### src/rtl/nibble_serial_alu_ctrl_pkg.sv
// Shared types and 74LS181 function codes for the nibble-serial ALU sequencer.
// Optional zero flag is enabled by defining NSALU_ZERO_EN.
package nibble_serial_alu_ctrl_pkg;

    typedef enum logic [1:0] {
        IDLE = 2'b00,
        RUN  = 2'b01,
        DONE = 2'b10
    } state_t;

    // Active-high data conventions; S_XOR is S_SUB's code used with m=1.
    localparam logic [3:0] S_ADD = 4'b1001;
    localparam logic [3:0] S_SUB = 4'b0110;
    localparam logic [3:0] S_XOR = 4'b0110;

endpackage

### src/rtl/nibble_serial_alu_ctrl_if.sv
// Request/response bus between a requester and the nibble-serial ALU sequencer.
interface nibble_serial_alu_ctrl_if #(parameter int WIDTH = 16);

    logic             start;
    logic [WIDTH-1:0] opa;
    logic [WIDTH-1:0] opb;
    logic [3:0]       s;
    logic             m;
    logic             cin_;
    logic             busy;
    logic             done;
    logic [WIDTH-1:0] result;
    logic             cout_;
    logic             aeqb_all;
    logic             zero;

    modport master (
        output start, opa, opb, s, m, cin_,
        input  busy, done, result, cout_, aeqb_all, zero
    );

    modport slave (
        input  start, opa, opb, s, m, cin_,
        output busy, done, result, cout_, aeqb_all, zero
    );

endinterface

### src/rtl/nibble_serial_alu_ctrl.sv
// Sequences WIDTH-bit operations through one external 74LS181, one nibble per clock.
// Define NSALU_ZERO_EN to build the registered result==0 flag.
module nibble_serial_alu_ctrl
    import nibble_serial_alu_ctrl_pkg::*;
#(
    parameter int WIDTH = 16
) (
    input  logic                    clk,
    input  logic                    rst,
    nibble_serial_alu_ctrl_if.slave bus,
    output logic [3:0]              alu_a,
    output logic [3:0]              alu_b,
    output logic [3:0]              alu_s,
    output logic                    alu_m,
    output logic                    alu_cn_,
    input  logic [3:0]              alu_f,
    input  logic                    alu_cn4_,
    input  logic                    alu_aeqb
);

    localparam int NIB = WIDTH / 4;
    localparam int CW  = (NIB > 1) ? $clog2(NIB) : 1;

    state_t           state, state_nxt;
    logic [WIDTH-1:0] opa_r, opb_r, acc, result_r;
    logic [3:0]       s_r;
    logic             m_r, cin_r, carry_r, eq_acc;
    logic             done_r, cout_r, aeqb_r;
    logic [CW-1:0]    cnt;
    logic             last;

    assign last = (cnt == CW'(NIB - 1));

    always_ff @(posedge clk) begin
        if (rst) state <= IDLE;
        else     state <= state_nxt;
    end

    always_comb begin
        state_nxt = state;
        case (state)
            IDLE:    if (bus.start) state_nxt = RUN;
            RUN:     if (last)      state_nxt = DONE;
            DONE:    state_nxt = IDLE;
            default: state_nxt = IDLE;
        endcase
    end

    // Results are published on the edge leaving DONE so done and the flags appear together.
    always_ff @(posedge clk) begin
        if (rst) begin
            opa_r    <= '0;
            opb_r    <= '0;
            acc      <= '0;
            result_r <= '0;
            s_r      <= 4'b0000;
            m_r      <= 1'b1;
            cin_r    <= 1'b1;
            carry_r  <= 1'b1;
            eq_acc   <= 1'b0;
            cnt      <= '0;
            done_r   <= 1'b0;
            cout_r   <= 1'b1;
            aeqb_r   <= 1'b0;
        end else begin
            done_r <= 1'b0;
            case (state)
                IDLE: begin
                    if (bus.start) begin
                        opa_r  <= bus.opa;
                        opb_r  <= bus.opb;
                        s_r    <= bus.s;
                        m_r    <= bus.m;
                        cin_r  <= bus.cin_;
                        cnt    <= '0;
                        eq_acc <= 1'b1;
                    end
                end
                RUN: begin
                    acc[{cnt, 2'b00} +: 4] <= alu_f;
                    carry_r <= alu_cn4_;
                    eq_acc  <= eq_acc & alu_aeqb;
                    if (!last) cnt <= cnt + 1'b1;
                end
                DONE: begin
                    done_r   <= 1'b1;
                    result_r <= acc;
                    cout_r   <= carry_r;
                    aeqb_r   <= eq_acc;
                end
                default: ;
            endcase
        end
    end

    assign alu_a   = opa_r[{cnt, 2'b00} +: 4];
    assign alu_b   = opb_r[{cnt, 2'b00} +: 4];
    assign alu_s   = s_r;
    assign alu_m   = m_r;
    assign alu_cn_ = (cnt == '0) ? cin_r : carry_r;

    assign bus.busy     = (state == RUN) || (state == DONE);
    assign bus.done     = done_r;
    assign bus.result   = result_r;
    assign bus.cout_    = cout_r;
    assign bus.aeqb_all = aeqb_r;

`ifdef NSALU_ZERO_EN
    logic zero_r;

    always_ff @(posedge clk) begin
        if (rst)                zero_r <= 1'b0;
        else if (state == DONE) zero_r <= (acc == '0);
    end

    assign bus.zero = zero_r;
`else
    assign bus.zero = 1'b0;
`endif

endmodule
### src/flat_wrapper.sv
// flat-port wrapper written by rule: the top's interface ports become plain ports
module nibble_serial_alu_ctrl_flat import nibble_serial_alu_ctrl_pkg::*;
#(
    parameter int WIDTH = 16
)
  (clk, rst, alu_a, alu_b, alu_s, alu_m, alu_cn_, alu_f, alu_cn4_, alu_aeqb, bus_start, bus_opa, bus_opb, bus_s, bus_m, bus_cin_, bus_busy, bus_done, bus_result, bus_cout_, bus_aeqb_all, bus_zero);
  nibble_serial_alu_ctrl_if #(.WIDTH(WIDTH)) bus_i ();
  input  logic clk;
  input  logic rst;
  output logic [3:0] alu_a;
  output logic [3:0] alu_b;
  output logic [3:0] alu_s;
  output logic alu_m;
  output logic alu_cn_;
  input  logic [3:0] alu_f;
  input  logic alu_cn4_;
  input  logic alu_aeqb;
  input wire logic [$bits(bus_i.start)-1:0] bus_start;
  input wire logic [$bits(bus_i.opa)-1:0] bus_opa;
  input wire logic [$bits(bus_i.opb)-1:0] bus_opb;
  input wire logic [$bits(bus_i.s)-1:0] bus_s;
  input wire logic [$bits(bus_i.m)-1:0] bus_m;
  input wire logic [$bits(bus_i.cin_)-1:0] bus_cin_;
  output wire logic [$bits(bus_i.busy)-1:0] bus_busy;
  output wire logic [$bits(bus_i.done)-1:0] bus_done;
  output wire logic [$bits(bus_i.result)-1:0] bus_result;
  output wire logic [$bits(bus_i.cout_)-1:0] bus_cout_;
  output wire logic [$bits(bus_i.aeqb_all)-1:0] bus_aeqb_all;
  output wire logic [$bits(bus_i.zero)-1:0] bus_zero;
  assign bus_i.start = bus_start;
  assign bus_i.opa = bus_opa;
  assign bus_i.opb = bus_opb;
  assign bus_i.s = bus_s;
  assign bus_i.m = bus_m;
  assign bus_i.cin_ = bus_cin_;
  assign bus_busy = bus_i.busy;
  assign bus_done = bus_i.done;
  assign bus_result = bus_i.result;
  assign bus_cout_ = bus_i.cout_;
  assign bus_aeqb_all = bus_i.aeqb_all;
  assign bus_zero = bus_i.zero;
  nibble_serial_alu_ctrl #(.WIDTH(WIDTH)) u_core (.clk(clk), .rst(rst), .bus(bus_i), .alu_a(alu_a), .alu_b(alu_b), .alu_s(alu_s), .alu_m(alu_m), .alu_cn_(alu_cn_), .alu_f(alu_f), .alu_cn4_(alu_cn4_), .alu_aeqb(alu_aeqb));
endmodule
### config.mk
export PLATFORM = ihp-sg13g2
export DESIGN_NAME = nibble_serial_alu_ctrl_flat
export DESIGN_NICKNAME = d
export VERILOG_FILES = /design/src/rtl/nibble_serial_alu_ctrl_pkg.sv /design/src/rtl/nibble_serial_alu_ctrl_if.sv /design/src/rtl/nibble_serial_alu_ctrl.sv /design/src/flat_wrapper.sv
export SDC_FILE = /design/constraint.sdc
export NUM_CORES = 1
export LEC_CHECK = 0
export ABC_AREA = 1
export BUFFER_PORTS_ARGS = -buffer_cell sg13g2_buf_4
export CAP_MARGIN = 20
export CORE_ASPECT_RATIO = 1.1
export CORE_MARGIN = 24
export CORE_UTILIZATION = 49
export CTS_CLUSTER_DIAMETER = 150
export DETAILED_ROUTE_END_ITERATION = 10
export PLACE_DENSITY = 0.77
export SLEW_MARGIN = 0
export SYNTH_ARGS = -nofsm -noshare
export SYNTH_HDL_FRONTEND = slang
export SYNTH_SLANG_ARGS = --single-unit
### constraint.sdc
create_clock -name clk -period 0.8 [get_ports clk]
set_input_delay 0.12 -clock clk [delete_from_list [all_inputs] [get_ports clk]]
set_output_delay 0.12 -clock clk [all_outputs]
set_load 0.005 [all_outputs]
==> results of run 1 <==
state kept, by name (all words and copies together), names as in the netlist:
register	cells
u_core.cnt	2
u_core.eq_acc	1
u_core.opa_r	16
u_core.bus.done	1
u_core.alu_m	1
u_core.acc	16
u_core.opb_r	16
u_core.alu_s	4
u_core.carry_r	1
u_core.bus.aeqb_all	1
u_core.bus.cout_	1
u_core.cin_r	1
u_core.state	2
u_core.bus.result	16
final timing paths:
path	to	slack (ps)
worst min register to register	u_core.bus.result[6]	290
worst min-delay path	u_core.acc[13]	100
worst max-delay path	alu_b[2]	-440
worst max register to register	u_core.opa_r[10]	-180
what timing repair did:
item	CTS	global route
resized for setup	115	80
setup endpoints to repair	72	90
hold endpoints to repair	43	0
pin swaps	26	40
setup buffers	20	11
hold buffers	40	0
cell type report:
| type | instances | share of cell area, % |
|---|---|---|
| sequential | 79 | 35.1 |
| timing repair buffer | 199 | 29.7 |
| multi-input combinational | 276 | 24.8 |
| tie | 80 | 5.24 |
| clock buffer | 17 | 3.54 |
| inverter | 30 | 1.62 |
| clock inverter | 1 | 0.0491 |
power by group through the flow:
stage               clock network, mW  logic (mW)  registers [mW]
finish                           2.58        1.30            5.61
global route                     2.74        1.38            5.62
CTS                              2.54        1.06            5.59
detailed placement                  0       0.746            5.64
global placement                    0       0.733            5.63
floorplan                           0       0.368            5.62
cell families after synthesis:
kind of cell           after synthesis
AOI/OAI and AO/OA                   95
buffers and inverters               55
DFF                                 79
other                                2
and+or+nand+nor                    181
per-stage QoR:
step	total power, mW	setup slack (ps)	hold slack, ps	instances	util, %
floorplan	5.99	20.9	230	490	-
global placement	6.37	-43.2	277	603	67.4
detailed placement	6.39	-80.3	281	603	67.4
CTS	9.20	-327	77.4	677	82.0
global route	9.73	-514	92.6	682	85.6
finish	9.49	-436	102	682	85.6
metal layers:
metal   track usage [%]  vias up
Metal5                0        -
Metal2             23.9     1864
Metal3             11.5      259
Metal1                -     1865
Metal4                0        2
critical path, delay by kind of cell (launching register included):
family / cells / cell delay (ps)
buffers and inverters: 3 / 270
AOI/OAI and AO/OA: 1 / 90
DFF: 1 / 220
and+or+nand+nor: 2 / 200
placed cells by master (no fill, tap or decap), drive strengths merged:
cell,Yosys,layout
a21oi,62,62
a22oi,13,13
and2,2,2
buf,25,176
dfrbpq,79,79
dlygate4sd3,0,40
inv,30,31
nand2,117,117
nand3,15,15
nor2,42,42
nor2b,3,3
nor3,2,2
o21ai,20,20
tiehi,1,79
tielo,1,1
==> flow_summary.ini, run 1 <==
[worst_setup_path]
worstPathRequired_ps = 680
max_stage_delay_ps = 220
cp_max_fo = 5
cp-end-kind = output pin
slowest_stage = dfrbpq_2
crit_chain = inv_2 -> nor2_2 -> buf_8 -> a22oi_1 -> nand2_1 -> buf_4
ff2ff_path_depth = 6
worstPathArrival_ps = 1120
critPathKind = reg2out
start_kind = flop
timing.rr.start = u_core.state[1]
startpoint = u_core.cnt[0]

[routing]
drt_wl_total_mm = 19.9
drt_iter0_drc = 397
wl_per_cell_um = 29.2
metal2_length_mm = 11.0
wl_metal3_mm = 7.24
top_layer_used = Metal5
first_pass_iters = 5
wl_metal4_mm = 1.71
final_antenna_net_count = 0
route.detailed.drc = 0
vias = 3990
via_per_inst = 5.85

[placement]
place_hpwl_mm = 10.4
place_area_um2 = 8720
portBuffers = 80
globalplace.congestion = 0.502

[yosys]
syn_inst = 412
synth_comb_area_leader = simple AND/OR/NAND/NOR gates
synth_area_leader_cell = dfrbpq_1
synth-xor-area-share_pct = 0
synth_area_leaders = dfrbpq_1, nand2_1, a21oi_1, nor2_1, o21ai_1
synth-seq-cells = 79
yosys.area_share.simple_pct = 20.9
yosys-top-cells-count = nand2_1, dfrbpq_1, a21oi_1
synth_cell_type_count = 22
yosysSeqAreaShare_pct = 58.7
synth-main-ff-cell = dfrbpq_1
synth.area.mux_share_pct = 0
syn_area_um2 = 6600
synth-compound-area-share_pct = 13.4
ys.warnings.count = 1
synth_top_area_share_pct = 58.7
synth.most_common_cell = nand2_1
syn_area_per_cell_um2 = 16.0

[global_route]
antenna_found_initial = 0
grt_util_all_layers_pct = 8.44
grt_max_degree = 17
grt-ovfl-total = 0
grt_pass1_vias = 3765
grt_pass1_wl_mm = 25.7

[timing]
drv_fanout = 1
rsz0062_at_grt = true
fin_crit_sh_pct = 154
fin_crit_ps = 1240
finalSetupViolations = 87
slew_viol_final = 0
tightest_slew_ps = 255
slew_headroom_pct = 89.8
setup_tns_ps = -10830
clock_skew_ps = 4.71
fmax_ghz = 0.809
layout_setup_ws_ps = -436
hold_viol = 0

[power]
vdd_ir_drop_max_mv = 22.8
p_comb_share_pct = 13.7
p_int_mw = 7.74
p_sw_mw = 1.76
clkPwrFrac_pct = 27.2
powerDensity_nw_per_um2 = 857
leakage_nw = 248
p_sw_share_pct = 18.5
pwr-share-seq_pct = 59.1

[cts]
insertion_delay_ps = 340
h-tree-depth = 4
clockRootBuffer = buf_4
cts.sinks = 79
cts_tree = done
cts_buffers = 17
clk_pin_slew_ps = 40
ctsLongestPathBuffers = 2

[layout]
antenna_cells = 0
fin_nets = 730
fin_area_um2 = 11100
nFillCells = 364
drive_gt1_share_pct = 41.6
area_delta_synth_final_pct = 67.9
seq_area_um2 = 3880
multiInputGateArea_um2 = 2750

[floorplanning]
die_y_um = 170
rows = 31
tap_cells = 0
core_area_um2 = 12900
dieArea_um2 = 26900
start_util_pct = 51.0
fp.dieW_um = 159
io_pins = 82

[worst_hold_path]
min-delay-start = alu_f[1]
hold_path.class = in2reg
hold_path_depth = 5

[run]
cap_viol_max_count = 0

[outcome]
violations = fanout limit, setup timing
status = complete, but fails checks
No activity file was read; power rests on OpenSTA's default activity.
==> run 2, diff against run 1 <==
--- a/config.mk
+++ b/config.mk
@@ -8,12 +8,13 @@
 export ABC_AREA = 1
 export BUFFER_PORTS_ARGS = -buffer_cell sg13g2_buf_4
 export CAP_MARGIN = 20
-export CORE_ASPECT_RATIO = 1.1
+export CORE_ASPECT_RATIO = 1.4
 export CORE_MARGIN = 24
 export CORE_UTILIZATION = 49
 export CTS_CLUSTER_DIAMETER = 150
 export DETAILED_ROUTE_END_ITERATION = 10
 export PLACE_DENSITY = 0.77
+export RECOVER_POWER = 25
 export SLEW_MARGIN = 0
 export SYNTH_ARGS = -nofsm -noshare
 export SYNTH_HDL_FRONTEND = slang
==> run 2 against run 1 <==
The run still ends with fanout limit, setup timing unresolved; via count decreased by 2.6%; sequential share of layout area increased by 0.16 points; non-clock buffer count increased by 9; flip-flop and latch count unchanged.
==> flow_summary.ini, run 2 (synthesis gave the netlist of run 1 again) <==
[cts]
ctsLongestPathBuffers = 2
clockRootBuffer = buf_4
cts.sinks = 79
h-tree-depth = 4
clk_pin_slew_ps = 30
cts_buffers = 17
insertion_delay_ps = 340
cts_tree = done

[floorplanning]
tap_cells = 0
die_y_um = 185
io_pins = 82
start_util_pct = 50.9
fp.dieW_um = 146
dieArea_um2 = 27100
core_area_um2 = 13000
rows = 35

[power]
pwr-share-seq_pct = 59.3
powerDensity_nw_per_um2 = 855
p_sw_share_pct = 17.9
p_int_mw = 7.77
p_sw_mw = 1.69
vdd_ir_drop_max_mv = 16.0
clkPwrFrac_pct = 26.8
leakage_nw = 248
p_comb_share_pct = 13.9

[worst_setup_path]
cp-end-kind = output pin
cp_max_fo = 8
worstPathRequired_ps = 680
start_kind = flop
worstPathArrival_ps = 1080
critPathKind = reg2out

[layout]
final_util_pct = 85.3
drive_gt1_share_pct = 42.7
final_common_cell = buf_4
finalNonFillerCells = 691
antenna_cells = 0
fin_nets = 739
final_cell_mix = buf_4, tiehi, dfrbpq_1
nFillCells = 383
multiInputGateArea_um2 = 2760
area_delta_synth_final_pct = 67.6
seq_area_um2 = 3890

[timing]
rsz0062_at_grt = true
clock_skew_ps = 3.38
finalSetupViolations = 86
setup_tns_ps = -15800
hold_viol = 0
drv_fanout = 1
fin_crit_sh_pct = 150
slew_viol_final = 0
fmax_ghz = 0.834
layout_setup_ws_ps = -399
tightest_slew_ps = 249
fin_crit_ps = 1200
slew_headroom_pct = 90.1

[routing]
metal2_length_mm = 10.4
via_per_inst = 5.63
wl_metal4_mm = 1.66
top_layer_used = Metal5
wl_metal3_mm = 6.53
drt_wl_total_mm = 18.7
vias = 3888
final_antenna_net_count = 0
route.detailed.drc = 0
wl_per_cell_um = 27.0
drt_iter0_drc = 305
first_pass_iters = 5

[outcome]
status = complete, but fails checks
violations = fanout limit, setup timing

[run]
cap_viol_max_count = 0

[placement]
dp.cells = 605
place_hpwl_mm = 11.0
portBuffers = 80
globalplace.congestion = 0.524

[global_route]
grt_util_all_layers_pct = 8.74
antenna_found_initial = 0
grt_pass1_vias = 3785
grt-ovfl-total = 0
grt_pass1_wl_mm = 26.2
grt_max_degree = 17

[worst_hold_path]
hold_path.class = in2reg
[run 2: changes by cell type in the layout (fill, tap and decap cells not counted), sizes merged]
cell,delta
buf,+9
[run 2: timing repair]
item                                    CTS  global route
setup buffers                            29            16
pin swaps                                34            40
hold endpoints to repair                 39             0
gates cloned                              0             0
resized for setup                       121            82
endpoints found under the setup margin   71            97
hold buffers                             40             0
[run 2: layer usage]
| metal | global-route usage, % | up-vias |
|---|---|---|
| Metal1 | - | 1878 |
| Metal2 | 25.3 | 1778 |
| Metal3 | 10.9 | 225 |
| Metal4 | 0.684 | 7 |
| Metal5 | 0 | - |
[run 2: area by class of cell]
class / instances / share of cell area, %
Multi-Input combinational cell: 276 / 25.0
Clock buffer: 17 / 3.55
Clock inverter: 1 / 0.0492
Tie cell: 80 / 5.25
Sequential cell: 79 / 35.2
Timing Repair Buffer: 208 / 29.3
Inverter: 30 / 1.66
[run 2: power groups by stage]
stage / clock, mW / sequential (mW) / combinational (mW)
final: 2.53 / 5.61 / 1.31
after global routing: 2.74 / 5.61 / 1.40
after CTS: 2.55 / 5.59 / 1.10
after detailed placement: 0 / 5.64 / 0.758
after global placement: 0 / 5.63 / 0.737
after floorplan: 0 / 5.62 / 0.368
[run 2: worst paths after layout]
check	end	cells after the start	slack, ps	start
min reg2reg	u_core.bus.result[10]	2	290	u_core.bus.result[10]
max reg2reg	u_core.opa_r[1]	8	-250	u_core.state[1]
min	u_core.acc[7]	4	70	rst
max	alu_b[0]	6	-400	u_core.cnt[0]
[run 2: worst max-delay path, stage by stage, from the launching register on]
cell      delay [ps]
dfrbpq_2         220
inv_1             60
nor2_2            90
buf_8            110
a22oi_1          110
nand2_2           60
buf_4             90
[run 2: per-stage QoR]
step / worst slack (ps) / hold WS, ps / area, um^2 / power, mW
finish: -399 / 66.5 / 11100 / 9.46
global route: -472 / 48.4 / 11100 / 9.76
CTS: -348 / 35.3 / 10500 / 9.23
detailed placement: -71.1 / 282 / 8710 / 6.40
global placement: -49.2 / 277 / 8710 / 6.37
floorplan: 20.9 / 230 / 7160 / 5.99
==> run 3, diff against run 2 <==
--- a/config.mk
+++ b/config.mk
@@ -5,15 +5,15 @@
 export SDC_FILE = /design/constraint.sdc
 export NUM_CORES = 1
 export LEC_CHECK = 0
-export ABC_AREA = 1
 export BUFFER_PORTS_ARGS = -buffer_cell sg13g2_buf_4
 export CAP_MARGIN = 20
 export CORE_ASPECT_RATIO = 1.4
 export CORE_MARGIN = 24
-export CORE_UTILIZATION = 49
+export CORE_UTILIZATION = 50
 export CTS_CLUSTER_DIAMETER = 150
+export CTS_CLUSTER_SIZE = 4
 export DETAILED_ROUTE_END_ITERATION = 10
-export PLACE_DENSITY = 0.77
+export PLACE_DENSITY = 0.78
 export RECOVER_POWER = 25
 export SLEW_MARGIN = 0
 export SYNTH_ARGS = -nofsm -noshare
==> run 3 against run 2 <==
The flow still finishes with violations (fanout limit, setup timing); via count is 24% lower; routed wire length down 24%; global-route usage is 1.7 points lower; critical path type unchanged.
==> flow_summary.ini, run 3 <==
[timing]
tightest_slew_ps = 189
fmax_ghz = 0.906
fin_crit_sh_pct = 138
rsz0062_at_grt = true
slew_headroom_pct = 92.5
layout_setup_ws_ps = -304
clock_skew_ps = 6.94
finalSetupViolations = 86
fin_crit_ps = 1100
slew_viol_final = 0
holdWs_ps = 42.0
drv_fanout = 1
hold_viol = 0

[worst_hold_path]
min-delay-start = bus_opa[4]
hold_path.class = in2reg

[worst_setup_path]
cp_max_fo = 5
startpoint = u_core.cnt[0]
max_stage_delay_ps = 220
slowest_stage = dfrbpq_2
crit_chain = buf_4 -> mux4_1 -> buf_4
worstPathRequired_ps = 680
start_kind = flop
critPathMostFrequentCell = buf_4
timing.rr.start = u_core.state[0]
cp-end-kind = output pin
worstPathArrival_ps = 980
critPathKind = reg2out

[layout]
area_delta_synth_final_pct = 52.0
final_common_cell = nor2b_1
final_cell_mix = nor2b_1, buf_4, tiehi
drive_gt1_share_pct = 36.4
antenna_cells = 0
fin_nets = 636
finalNonFillerCells = 602

[outcome]
status = complete, but fails checks
violations = fanout limit, setup timing

[global_route]
antenna_found_initial = 0
grt_util_all_layers_pct = 7.01
grt-ovfl-total = 0
grt_pass1_wl_mm = 21.5
grt_pass1_vias = 3165
grt_max_degree = 17

[yosys]
syn_area_per_cell_um2 = 20.1
synth.most_common_cell = nor2b_1
yosys-top-cells-count = nor2b_1, dfrbpq_1, mux2_1
yosysSeqAreaShare_pct = 55.1
syn_inst = 350
synth_cell_type_count = 25
syn_area_um2 = 7020
synth-main-ff-cell = dfrbpq_1
ys.warnings.count = 1
synth_top_area_share_pct = 55.1
synth_area_leaders = dfrbpq_1, mux2_1, nor2b_1, mux4_1, nand2_1
synth-seq-cells = 79
synth_area_leader_cell = dfrbpq_1

[power]
vdd_ir_drop_max_mv = 10.8
total_power_mw = 9.30
powerDensity_nw_per_um2 = 872
leakage_nw = 281

[floorplanning]
tap_cells = 0
dieArea_um2 = 27900
io_pins = 82
die_y_um = 188
rows = 36
fp.dieW_um = 148
start_util_pct = 51.7
core_area_um2 = 13600

[cts]
clk_pin_slew_ps = 30
cts_buffers = 17
clockRootBuffer = buf_4
ctsLongestPathBuffers = 2
insertion_delay_ps = 330
cts.sinks = 79
h-tree-depth = 4
cts_tree = done

[routing]
drt_wl_total_mm = 14.2
wl_per_cell_um = 23.6
route.detailed.drc = 0
final_antenna_net_count = 0
via_per_inst = 4.94
first_pass_iters = 4
vias = 2974
drt_iter0_drc = 168

[placement]
portBuffers = 80
place_hpwl_mm = 10.6
dp.cells = 549
globalplace.congestion = 0.505

[run]
cap_viol_max_count = 0
run 3: per-layer routing:
metal / wire [um] / share of wire [%] / up-vias / GRT usage (%)
Metal3: 5210 / 37 / 71 / 9.48
Metal4: 674 / 4.7 / 2 / 0
Metal2: 8320 / 58 / 1254 / 19.7
Metal1: - / - / 1647 / -
Metal5: 29 / 0.20 / - / 0
run 3: timing repair:
| item | in CTS | in global routing |
|---|---|---|
| endpoints found under the setup margin | 81 | 99 |
| pin swaps | 9 | 13 |
| resized for setup | 69 | 60 |
| hold buffers | 2 | 0 |
| setup buffers | 18 | 7 |
| hold endpoints to repair | 2 | 0 |
run 3: power breakdown:
group / switching, mW / total (mW) / internal [mW]
Combinational: 0.334 / 0.984 / 0.650
Sequential: 0.0581 / 5.57 / 5.51
Clock: 1.04 / 2.74 / 1.71
run 3: through the flow:
step                setup TNS (ps)  util [%]  cell area, um^2  worst slack (ps)
floorplan                    -2500         -             7620             -66.0
global placement             -3390      68.0             9240             -90.8
detailed placement           -4440      68.0             9240              -115
CTS                          -8950      76.6            10400              -319
global route                -14440      78.5            10700              -371
finish                      -10370      78.5            10700              -304
run 3: cell families (layout without fill, tap and decap cells):
| logic type | count (synthesis) | count (layout) | synth area share (%) |
|---|---|---|---|
| simple gates | 150 | 150 | 18.6 |
| flops | 79 | 79 | 55.1 |
| mux | 65 | 65 | 19.1 |
| buf+inv | 29 | 203 | 3.70 |
| compound gates | 25 | 25 | 3.28 |
| other cells | 2 | 80 | 0.207 |
run 3: critical path: cells and delay by family, from the launching register on:
| family | cells | cell delay, ps |
|---|---|---|
| mux | 1 | 220 |
| buf+inv | 2 | 210 |
| flops | 1 | 220 |
run 3: cell type report:
type / instances / area [um^2]
Fill cell: 534 / 2920
Timing Repair Buffer: 169 / 2570
Sequential cell: 79 / 3890
Inverter: 2 / 10.9
Tie cell: 80 / 581
Clock buffer: 31 / 494
Multi-Input combinational cell: 240 / 3120
Clock inverter: 1 / 5.44
run 3: path summary, 6_finish.rpt:
check | to | slack [ps] | cells after the start
worst max register to register | u_core.acc[15] | -180 | 5
worst max-delay path | alu_a[0] | -300 | 3
worst min-delay path | u_core.opa_r[4] | 40 | 3
worst min register to register | u_core.bus.result[0] | 290 | 2
